<file path="src/rtl/gps_mode_fsm.sv">
// gps_mode_fsm: GPS receiver mode tracker (IDLE/ACQ/RUN/RUN_APPROX/HOLD) with fix debounce, holdover and fix-age counter
module gps_mode_fsm #(
  parameter int DEBOUNCE_P = 4,
  parameter int HOLD_P = 16,
  parameter int AGE_W = 16
) (
  input  logic             clk_i,
  input  logic             rst_i,
  input  logic             gps_active_i,
  input  logic             fix_i,
  input  logic             approx_i,
  output logic             idle_o,
  output logic             aq_o,
  output logic             run_o,
  output logic             run_approx_o,
  output logic             hold_o,
  output logic [2:0]       state_o,
  output logic             lost_o,
  output logic [AGE_W-1:0] fix_age_o
);
  localparam logic [2:0] IDLE = 3'd0;
  localparam logic [2:0] ACQ = 3'd1;
  localparam logic [2:0] RUN = 3'd2;
  localparam logic [2:0] RUN_APPROX = 3'd3;
  localparam logic [2:0] HOLD = 3'd4;
  localparam int DW = $clog2(DEBOUNCE_P > 2 ? DEBOUNCE_P : 2);
  localparam int HW = $clog2(HOLD_P > 2 ? HOLD_P : 2);
  localparam logic [DW-1:0] DB_LAST = DW'(DEBOUNCE_P - 1);
  localparam logic [HW-1:0] HC_LAST = HW'(HOLD_P - 1);
  logic [2:0] state, nxt;
  logic [DW-1:0] db, db_nxt;
  logic [HW-1:0] hc, hc_nxt;
  logic lost_nxt;
  always_comb begin
    nxt = IDLE;
    db_nxt = '0;
    hc_nxt = '0;
    lost_nxt = 1'b0;
    if (gps_active_i)
      case (state)
        IDLE: nxt = ACQ;
        ACQ: begin
          nxt = fix_i ? (db == DB_LAST ? RUN : ACQ) : approx_i ? RUN_APPROX : ACQ;
          db_nxt = (fix_i && db != DB_LAST) ? db + 1'b1 : '0;
        end
        RUN: nxt = fix_i ? RUN : approx_i ? RUN_APPROX : HOLD;
        RUN_APPROX: nxt = fix_i ? RUN : approx_i ? RUN_APPROX : ACQ;
        HOLD: begin
          lost_nxt = !fix_i && !approx_i && hc == HC_LAST;
          nxt = fix_i ? RUN : approx_i ? RUN_APPROX : lost_nxt ? ACQ : HOLD;
          hc_nxt = nxt == HOLD ? hc + 1'b1 : '0;
        end
        default: nxt = IDLE;
      endcase
  end
  always_ff @(posedge clk_i or posedge rst_i)
    if (rst_i) begin
      state <= IDLE;
      db <= '0;
      hc <= '0;
      lost_o <= 1'b0;
      fix_age_o <= '0;
    end else begin
      state <= nxt;
      db <= db_nxt;
      hc <= hc_nxt;
      lost_o <= lost_nxt;
      fix_age_o <= fix_i ? '0 : (&fix_age_o ? fix_age_o : fix_age_o + 1'b1);
    end
  // idle_o covers any unused encoding so the one-hot set never goes empty
  assign aq_o = state == ACQ;
  assign run_o = state == RUN;
  assign run_approx_o = state == RUN_APPROX;
  assign hold_o = state == HOLD;
  assign idle_o = !(aq_o || run_o || run_approx_o || hold_o);
  assign state_o = state;
endmodule

</file>
<file path="config.mk">
export PLATFORM = asap7
export DESIGN_NAME = gps_mode_fsm
export DESIGN_NICKNAME = d
export VERILOG_FILES = /design/src/rtl/gps_mode_fsm.sv
export SDC_FILE = /design/constraint.sdc
export NUM_CORES = 1
export LEC_CHECK = 0
export BUFFER_PORTS_ARGS = -buffer_cell BUFx2_ASAP7_75t_R
export CAP_MARGIN = 20
export CORE_MARGIN = 2.5
export CORE_UTILIZATION = 30
export CORNER = WC
export CTS_CLUSTER_SIZE = 8
export DETAILED_ROUTE_END_ITERATION = 10
export GPL_ROUTABILITY_DRIVEN = 1
export PLACE_DENSITY_LB_ADDON = 0.15
export SYNTH_ARGS = -nofsm -noshare
export SYNTH_HDL_FRONTEND = slang
export SYNTH_SLANG_ARGS = --single-unit
</file>
<file path="constraint.sdc">
# times in ps, capacitances in fF
create_clock -name clk_i -period 470 [get_ports clk_i]
set_input_delay 94 -clock clk_i [delete_from_list [all_inputs] [get_ports clk_i]]
set_output_delay 94 -clock clk_i [all_outputs]
set_load 0.5 [all_outputs]
</file>
==> results.py, run 1 <==
metrics = {
    "detailed_routing": {
        "wl_m4_um": 45,
        "wl_per_cell_um": 1.75,
        "drc": 0,
        "route.m3.wl_um": 232,
        "viasPerCell": 5.77,
        "vias": 1547,
        "wl_m2_um": 172,
        "dr.first_iter.drc_count": 23,
        "drt_wl_total_um": 470,
        "ant_nets": 0,
        "drt-pass1-iter-count": 3,
    },
    "flow_run": {
        "maxCapViolCount": 0,
    },
    "power_and_ir_drop": {
        "p_leak_nw": 280,
        "ir_drop_uv": 889,
        "finalPower_uw": 68.1,
        "powerDensity_nw_per_um2": 2570,
    },
    "sta": {
        "whs_ps": 43.3,
        "relSlewSlack": 0.449,
        "fmax_mhz": 2260,
        "finalSetupViolations": 0,
        "fin_tns_setup_ps": 0,
        "slew_viol_final": 0,
        "setup_ws_ps": 26.6,
        "rsz0062_at_grt": "false",
        "clock_skew_ps": 8.45,
        "fin_crit_sh": 0.943,
        "worst_slew_pin_slew_ps": 176,
        "fin_crit_ps": 443,
        "hold_viol_final": 0,
    },
    "synth": {
        "syn_area_um2": 21.1,
        "ys_ff_latch": 26,
        "ys_types": 29,
        "postSynthAreaPerCell_um2": 0.143,
        "seq_area_frac_synth": 0.468,
        "yosys_warnings": 1,
        "syn_inst": 147,
    },
    "clock_network": {
        "cts_setup_buffers": 0,
        "max-clock-path-buffers": 2,
        "cts_buffers": 3,
        "cts_htree_levels": 1,
        "cts_resized": 0,
        "cts_root_buf": "BUFx2",
        "cts.sinks": 26,
        "clock_latency_ps": 76,
        "clk_pin_slew_worst_paths_ps": 67,
        "ctsHoldBuffers": 0,
        "tritoncts": "built",
    },
    "grt": {
        "grt-ovfl-total": 0,
        "grt_start_max_net_pins": 16,
        "grt.total_usage": 0.0323,
        "grt_pass1_vias": 1487,
        "grt_pass1_wl_um": 748,
    },
    "cells_and_area": {
        "diodes": 0,
        "mostFrequentLayoutCells": "BUFx2 (41), DFFASRHQNx1 (26), TIEHIx1 (26)",
        "drive_gt1_frac": 0.341,
        "final_util": 0.394,
        "area_growth_pct": 25.8,
        "fillers": 360,
        "nNetsFinal": 214,
        "final_common_cell": "BUFx2",
    },
    "setup_path": {
        "critPathRequiredTime_ps": 376,
        "crit_path_end_kind": "output port",
        "critPathArrivalTime_ps": 349,
        "path_cells": "INVx1 > AND3x1 > NOR2x1 > BUFx2",
        "slowest_stage": "DFFASRHQNx1",
        "crit_end": "idle_o",
        "cp_top_family": "flip-flops",
        "cp-start-kind": "flip-flop",
        "regToRegSetupSlack_ps": 51,
        "rr_worst_depth": 4,
        "path_max_fanout": 4,
        "critPathKind": "flip-flop to output port",
        "crit_cells": 4,
        "startpoint": "state_o[2]",
        "path_buf_inv": 2,
        "reg2reg_to": "fix_age_o[12]",
        "slowest_delay_ps": 120,
        "rr_startpoint": "fix_age_o[9]",
    },
    "floorplan": {
        "pin_count": 30,
        "fp.dieW_um": 13.4,
        "die_h_um": 13.4,
        "rows": 30,
        "initial_utilization": 0.313,
        "die-area_um2": 179,
        "core-area_um2": 67.4,
    },
    "place": {
        "dp_hpwl_um": 384,
        "pre_cts_ws_ps": 59.5,
        "io_buffers": 29,
        "gp_congestion": 0.518,
    },
    "hold_path": {
        "hold_path_class": "input pin to flip-flop",
    },
    "run_status": {
        "outcome": "completed",
    },
}
==> through the flow <==
stage          cells  area, um^2
2_1_floorplan    172        22.2
3_3_place_gp     262        26.0
3_5_place_dp     262        26.0
4_1_cts          266        26.4
5_1_grt          268        26.5
6_report         268        26.5
==> metal layers <==
metal | up-vias | track usage | part of all wire
M1 | 589 | - | -
M2 | 878 | 0.0648 | 0.37
M3 | 63 | 0.0647 | 0.49
M4 | 17 | 0.0166 | 0.096
M5 | 0 | 0.0113 | 0.043
M6 | 0 | 0 | 0
M7 | - | 0 | 0
==> sequential cells by signal (all words and copies together) (netlist names) <==
register   cells
db             2
fix_age_o     16
state_o        3
lost_o         1
hc             4
==> layout make-up <==
cell class              instances  area [um^2]  area share
flip-flops and latches         26         9.86       0.372
multi-input cells              90         9.51       0.359
tie cells                      26         1.14      0.0429
clock buffers                   4        0.394      0.0149
well taps                      60         1.75      0.0660
inverters                      23         1.01      0.0380
repair buffers                 39         2.86       0.108
==> power by group <==
group          switching (mW)  total (mW)  internal [mW]
Clock                  0.0154      0.0262         0.0108
Sequential           0.000809      0.0308         0.0300
Combinational         0.00638      0.0111        0.00446
==> worst min path at each step <==
stage,depth (start not counted),startpoint,endpoint
floorplan,1,fix_age_o[15],fix_age_o[15]
global placement,1,fix_age_o[15],fix_age_o[15]
detailed placement,1,fix_age_o[15],fix_age_o[15]
CTS,2,gps_active_i,state_o[0]
global route,2,gps_active_i,state_o[0]
finish,2,gps_active_i,state_o[0]
==> synthesized netlist by cell type (all sizes together) <==
library cell | count | area, um^2
OA211 | 3 | 0.350
BUF | 7 | 0.656
OR3 | 10 | 0.875
AND3 | 12 | 1.06
TIEHI | 1 | 0.0437
OR2 | 5 | 0.496
OA21 | 5 | 0.510
XNOR2 | 5 | 0.816
OAI21 | 11 | 1.28
AO21 | 7 | 0.612
NAND3 | 1 | 0.160
NAND2 | 2 | 0.175
OR4 | 9 | 0.977
OR5 | 1 | 0.117
AND4 | 2 | 0.204
AOI22 | 1 | 0.146
AND2 | 4 | 0.350
AOI211 | 1 | 0.175
XOR2 | 2 | 0.321
NOR2 | 6 | 0.525
AO32 | 1 | 0.117
DFFASRHQN | 26 | 9.86
INV | 23 | 1.01
AOI21 | 2 | 0.233
==> cells by family after synthesis <==
family | after synthesis | share of synthesized area
AO/OA/AOI/OAI | 31 | 0.163
flip-flops | 26 | 0.468
other | 1 | 0.00208
buffers and inverters | 30 | 0.0789
XOR/XNOR | 7 | 0.0540
AND/OR/NAND/NOR | 52 | 0.235
Note: power is estimated with default switching activity, not from simulation.
==> run 2, diff against run 1 <==
Clock period 470 ps to 475 ps, I/O delays scaled along.
==> run 2 against run 1 <==
Against the previous run:
- global-route usage fell by 0.12 points
- setup slack got worse by 3.1 ps
- non-clock buffer count fell by 3
- final cell count fell by 1.5%
- flip-flop and latch count did not move
- register-to-register slack improved by 6 ps
- die area did not move
- via count fell by 0.78%
- clock-buffer cell count fell by 1
- clock power fell by 25%
- critical endpoint unchanged
- largest cell class unchanged
- largest power group unchanged
==> results.py, run 2 (same netlist as run 1, synthesis figures left out) <==
metrics = {
    "run_status": {
        "outcome": "completed",
    },
    "hold_path": {
        "hold_path_class": "input pin to flip-flop",
    },
    "power_and_ir_drop": {
        "finalPower_uw": 60.5,
        "ir_drop_uv": 728,
        "powerDensity_nw_per_um2": 2320,
        "p_leak_nw": 273,
    },
    "floorplan": {
        "fp.dieW_um": 13.4,
        "die-area_um2": 179,
        "pin_count": 30,
        "die_h_um": 13.4,
        "rows": 30,
        "core-area_um2": 67.4,
        "initial_utilization": 0.313,
    },
    "sta": {
        "slew_viol_final": 0,
        "hold_viol_final": 0,
        "clock_skew_ps": 10.0,
        "fmax_mhz": 2210,
        "rsz0062_at_grt": "false",
        "finalSetupViolations": 0,
        "worst_slew_pin_slew_ps": 179,
        "fin_crit_ps": 452,
        "fin_crit_sh": 0.951,
        "fin_tns_setup_ps": 0,
        "relSlewSlack": 0.440,
    },
    "clock_network": {
        "clk_pin_slew_worst_paths_ps": 67,
        "max-clock-path-buffers": 2,
        "cts.sinks": 26,
        "cts_root_buf": "BUFx2",
        "cts_htree_levels": 1,
        "tritoncts": "built",
        "cts_buffers": 3,
        "cts_resized": 0,
        "clock_latency_ps": 76,
        "cts_setup_buffers": 0,
        "ctsHoldBuffers": 0,
    },
    "place": {
        "placedInstanceArea_um2": 25.8,
        "io_buffers": 29,
        "dp.cells": 260,
        "dp_hpwl_um": 357,
        "gp_congestion": 0.502,
    },
    "grt": {
        "m4_usage": 0.0161,
        "grt_start_max_net_pins": 27,
        "m3_usage": 0.0575,
        "grt_pass1_wl_um": 726,
        "grt_util_m2": 0.0687,
        "grt_pass1_vias": 1447,
        "grt.total_usage": 0.0311,
        "grt-ovfl-total": 0,
        "top_usage_layer": "M2",
    },
    "cells_and_area": {
        "regMostFlops": "fix_age_o",
        "largest_reg_flops": 16,
        "final_util": 0.387,
        "nNetsFinal": 211,
        "final_area_um2": 26.1,
        "final_common_cell": "BUFx2",
        "mostFrequentLayoutCells": "BUFx2 (39), DFFASRHQNx1 (26), TIEHIx1 (26)",
        "fin_cells": 264,
        "diodes": 0,
        "area_growth_pct": 23.9,
        "drive_gt1_frac": 0.328,
    },
    "setup_path": {
        "critPathArrivalTime_ps": 357,
        "cp-start-kind": "flip-flop",
        "crit_path_end_kind": "output port",
        "critPathRequiredTime_ps": 380,
        "critPathKind": "flip-flop to output port",
        "path_max_fanout": 6,
    },
    "detailed_routing": {
        "drt-pass1-iter-count": 4,
        "vias": 1535,
        "dr.first_iter.drc_count": 41,
        "ant_nets": 0,
        "drc": 0,
        "wl_per_cell_um": 1.72,
        "drt_wl_total_um": 455,
        "viasPerCell": 5.81,
    },
    "flow_run": {
        "maxCapViolCount": 0,
    },
}
[run 2: changes by cell type in the layout (fill, tap and decap cells not counted)]
cell and change:
BUFx3 -1, BUFx2 -2, BUFx8 -1
[run 2: final cells by class]
cell class                 count  area (um^2)
tie                           26         1.14
inverter                      23         1.01
timing repair buffer          36         2.62
sequential                    26         9.86
fill                         357         41.3
tap                           60         1.75
multi-input combinational     90         9.51
clock buffer                   3        0.219
[run 2: final timing paths]
kind	from	end	slack (ps)	cells past startpoint
worst max-delay path	state_o[2]	idle_o	23	4
worst min-delay path	gps_active_i	state_o[1]	46	3
min in group asynchronous	rst_i	fix_age_o[10]	75	3
worst max register to register	fix_age_o[2]	fix_age_o[13]	57	4
max in group asynchronous	rst_i	fix_age_o[13]	352	3
worst min register to register	fix_age_o[9]	fix_age_o[9]	90	1
[run 2: where the power goes]
group | leakage, nW | switching [mW] | internal, mW
sequential | 48.3 | 0.000981 | 0.0297
clock | 2.83 | 0.0144 | 0.00515
combinational | 222 | 0.00590 | 0.00417
total | 273 | 0.0213 | 0.0390
[run 2: metrics by stage]
| step | hold WS (ps) | setup slack [ps] |
|---|---|---|
| final | 45.5 | 23.5 |
| after detailed placement | 91.7 | 65.6 |
| after global routing | 42.9 | 4.22 |
| after floorplan | 86.6 | 56.3 |
| after global placement | 90.4 | 68.2 |
| after CTS | 44.1 | 12.7 |
[run 2: layer usage]
metal  up-vias  wire (um)  part of all wire
M1         583          -                 -
M2         863        173              0.38
M3          72        211              0.46
M4          17         52              0.11
M5           0         18             0.040
M6           0          0                 0
M7           -          0                 0
[run 2: worst max-delay path, cell delays in order, from the launching register on]
cell	delay [ps]
DFFASRHQNx1	128
INVx1	32
AND3x1	58
NOR2x1	32
BUFx2	34
==> run 3, diff against run 2 <==
Settings changed: BUFFER_PORTS_ARGS -buffer_cell BUFx2_ASAP7_75t_R to default, DONT_BUFFER_PORTS from default to 1.
==> run 3 against run 2 <==
Against the previous run:
- setup slack gained 19 ps
- final cell count shrank 9.8%
- core utilization shrank 2.7 points
- first-iteration DRC count grew 41%
- power grew 7.0%
- maximum frequency grew 4.5%
- clock power grew 32%
- combinational power shrank 18%
- flip-flop and latch count is the same
- clock-buffer cell count grew 1
==> results.py, run 3 (same netlist as run 1, synthesis figures left out) <==
metrics = {
    "setup_path": {
        "cp-start-kind": "flip-flop",
        "critPathKind": "flip-flop to output port",
        "rr_startpoint": "fix_age_o[9]",
        "path_max_fanout": 7,
        "slowest_delay_ps": 133,
        "crit_path_end_kind": "output port",
        "reg2reg_to": "fix_age_o[3]",
        "path_cells": "INVx1 > AND3x1 > NOR2x1",
        "regToRegSetupSlack_ps": 54,
        "critPathRequiredTime_ps": 380,
        "critPathArrivalTime_ps": 337,
        "rr_worst_depth": 4,
        "slowest_stage": "DFFASRHQNx1",
    },
    "floorplan": {
        "die-area_um2": 179,
        "pin_count": 30,
        "die_h_um": 13.4,
        "fp.dieW_um": 13.4,
        "initial_utilization": 0.313,
        "core-area_um2": 67.4,
        "rows": 30,
    },
    "hold_path": {
        "whs_path_depth": 1,
        "min_from": "fix_i",
        "hold_path_class": "input pin to flip-flop",
        "min_to": "state_o[1]",
    },
    "clock_network": {
        "cts_setup_buffers": 0,
        "cts_buffers": 3,
        "max-clock-path-buffers": 2,
        "clock_latency_ps": 75,
        "cts_resized": 0,
        "cts_root_buf": "BUFx2",
        "tritoncts": "built",
        "cts.sinks": 26,
        "clk_pin_slew_worst_paths_ps": 68,
        "cts_htree_levels": 1,
    },
    "power_and_ir_drop": {
        "powerDensity_nw_per_um2": 2670,
        "p_leak_nw": 225,
        "ir_drop_uv": 875,
    },
    "detailed_routing": {
        "vias": 1422,
        "wl_m2_um": 160,
        "dr.first_iter.drc_count": 58,
        "drt-pass1-iter-count": 2,
        "drt_wl_total_um": 456,
        "wl_per_cell_um": 1.92,
        "route.m3.wl_um": 222,
        "ant_nets": 0,
        "viasPerCell": 5.97,
        "routed.top_layer": "M5",
        "drc": 0,
        "wl_m4_um": 63,
    },
    "sta": {
        "fin_crit_ps": 432,
        "hold_viol_final": 0,
        "relSlewSlack": 0.433,
        "fmax_mhz": 2310,
        "rsz0062_at_grt": "false",
        "fin_crit_sh": 0.910,
        "fin_tns_setup_ps": 0,
        "finalSetupViolations": 0,
        "clock_skew_ps": 7.44,
        "worst_slew_pin_slew_ps": 181,
        "slew_viol_final": 0,
    },
    "cells_and_area": {
        "regMostFlops": "fix_age_o",
        "diodes": 0,
        "drive_gt1_frac": 0.230,
        "final-seq-area_um2": 9.86,
        "nNetsFinal": 184,
        "mostFrequentLayoutCells": "DFFASRHQNx1 (26), TIEHIx1 (26), INVx1 (23)",
        "fin_cells": 238,
        "fillers": 344,
        "area_growth_pct": 15.4,
        "multi_input_area_um2": 9.51,
        "largest_reg_flops": 16,
    },
    "place": {
        "gp_congestion": 0.503,
        "dp_hpwl_um": 350,
        "io_buffers": 0,
        "dp.cells": 231,
    },
    "grt": {
        "grt.total_usage": 0.0314,
        "grt-ovfl-total": 0,
        "grt_pass1_wl_um": 721,
        "grt_pass1_vias": 1306,
        "grt_start_max_net_pins": 27,
    },
    "run_status": {
        "outcome": "completed",
    },
    "flow_run": {
        "maxCapViolCount": 0,
    },
}
-- run 3: cell count changes in the layout (fill, tap and decap cells not counted) --
cell | before | now
BUFx2 | 39 | 12
BUFx8 | 0 | 1
-- run 3: report_power, final --
group / internal (mW) / switching, mW / total (mW)
registers: 0.0297 / 0.000873 / 0.0306
clock network: 0.0107 / 0.0151 / 0.0258
logic: 0.00314 / 0.00512 / 0.00843
total: 0.0435 / 0.0211 / 0.0648
-- run 3: timing repair --
item / CTS / global route
endpoints found under the setup margin: 0 / 0
hold endpoints to repair: 3 / 3
hold buffers: 2 / 1
-- run 3: layer usage --
layer  up-vias  GRT usage
M1         529          -
M7           -          0
M4          16     0.0234
M6           0          0
M3          66     0.0612
M2         811     0.0618
M5           0    0.00720
-- run 3: layout make-up --
class / count / share of cell area
well taps: 60 / 0.0720
inverters: 23 / 0.0414
clock buffers: 4 / 0.0162
tie cells: 26 / 0.0468
flip-flops and latches: 26 / 0.406
repair buffers: 9 / 0.0270
multi-input cells: 90 / 0.391
-- run 3: through the flow --
step | instance area, um^2 | total power [mW] | worst slack [ps] | util | hold slack, ps
final | 24.3 | 0.0648 | 42.8 | 0.361 | 5.76
after global routing | 24.3 | 0.0682 | 17.5 | 0.361 | 0.681
after CTS | 24.2 | 0.0658 | 30.5 | 0.360 | 1.83
after detailed placement | 23.7 | 0.0397 | 63.2 | 0.352 | 86.9
after global placement | 23.7 | 0.0396 | 64.5 | 0.352 | 86.5
after floorplan | 22.2 | 0.0389 | 56.3 | - | 86.6
-- run 3: worst max-delay path by stage --
stage,startpoint,cells past startpoint,endpoint,slack [ps]
final,state_o[2],3,idle_o,43
after floorplan,fix_age_o[2],6,fix_age_o[11],56
after global placement,fix_age_o[9],4,fix_age_o[0],64
after global routing,state_o[2],3,idle_o,18
after CTS,state_o[2],3,idle_o,30
after detailed placement,fix_age_o[9],4,fix_age_o[3],63
-- run 3: critical path, delay by kind of cell, from the launching register on --
family	cells	cell delay, ps
buf+inv	1	34
flops	1	133
simple gates	2	95
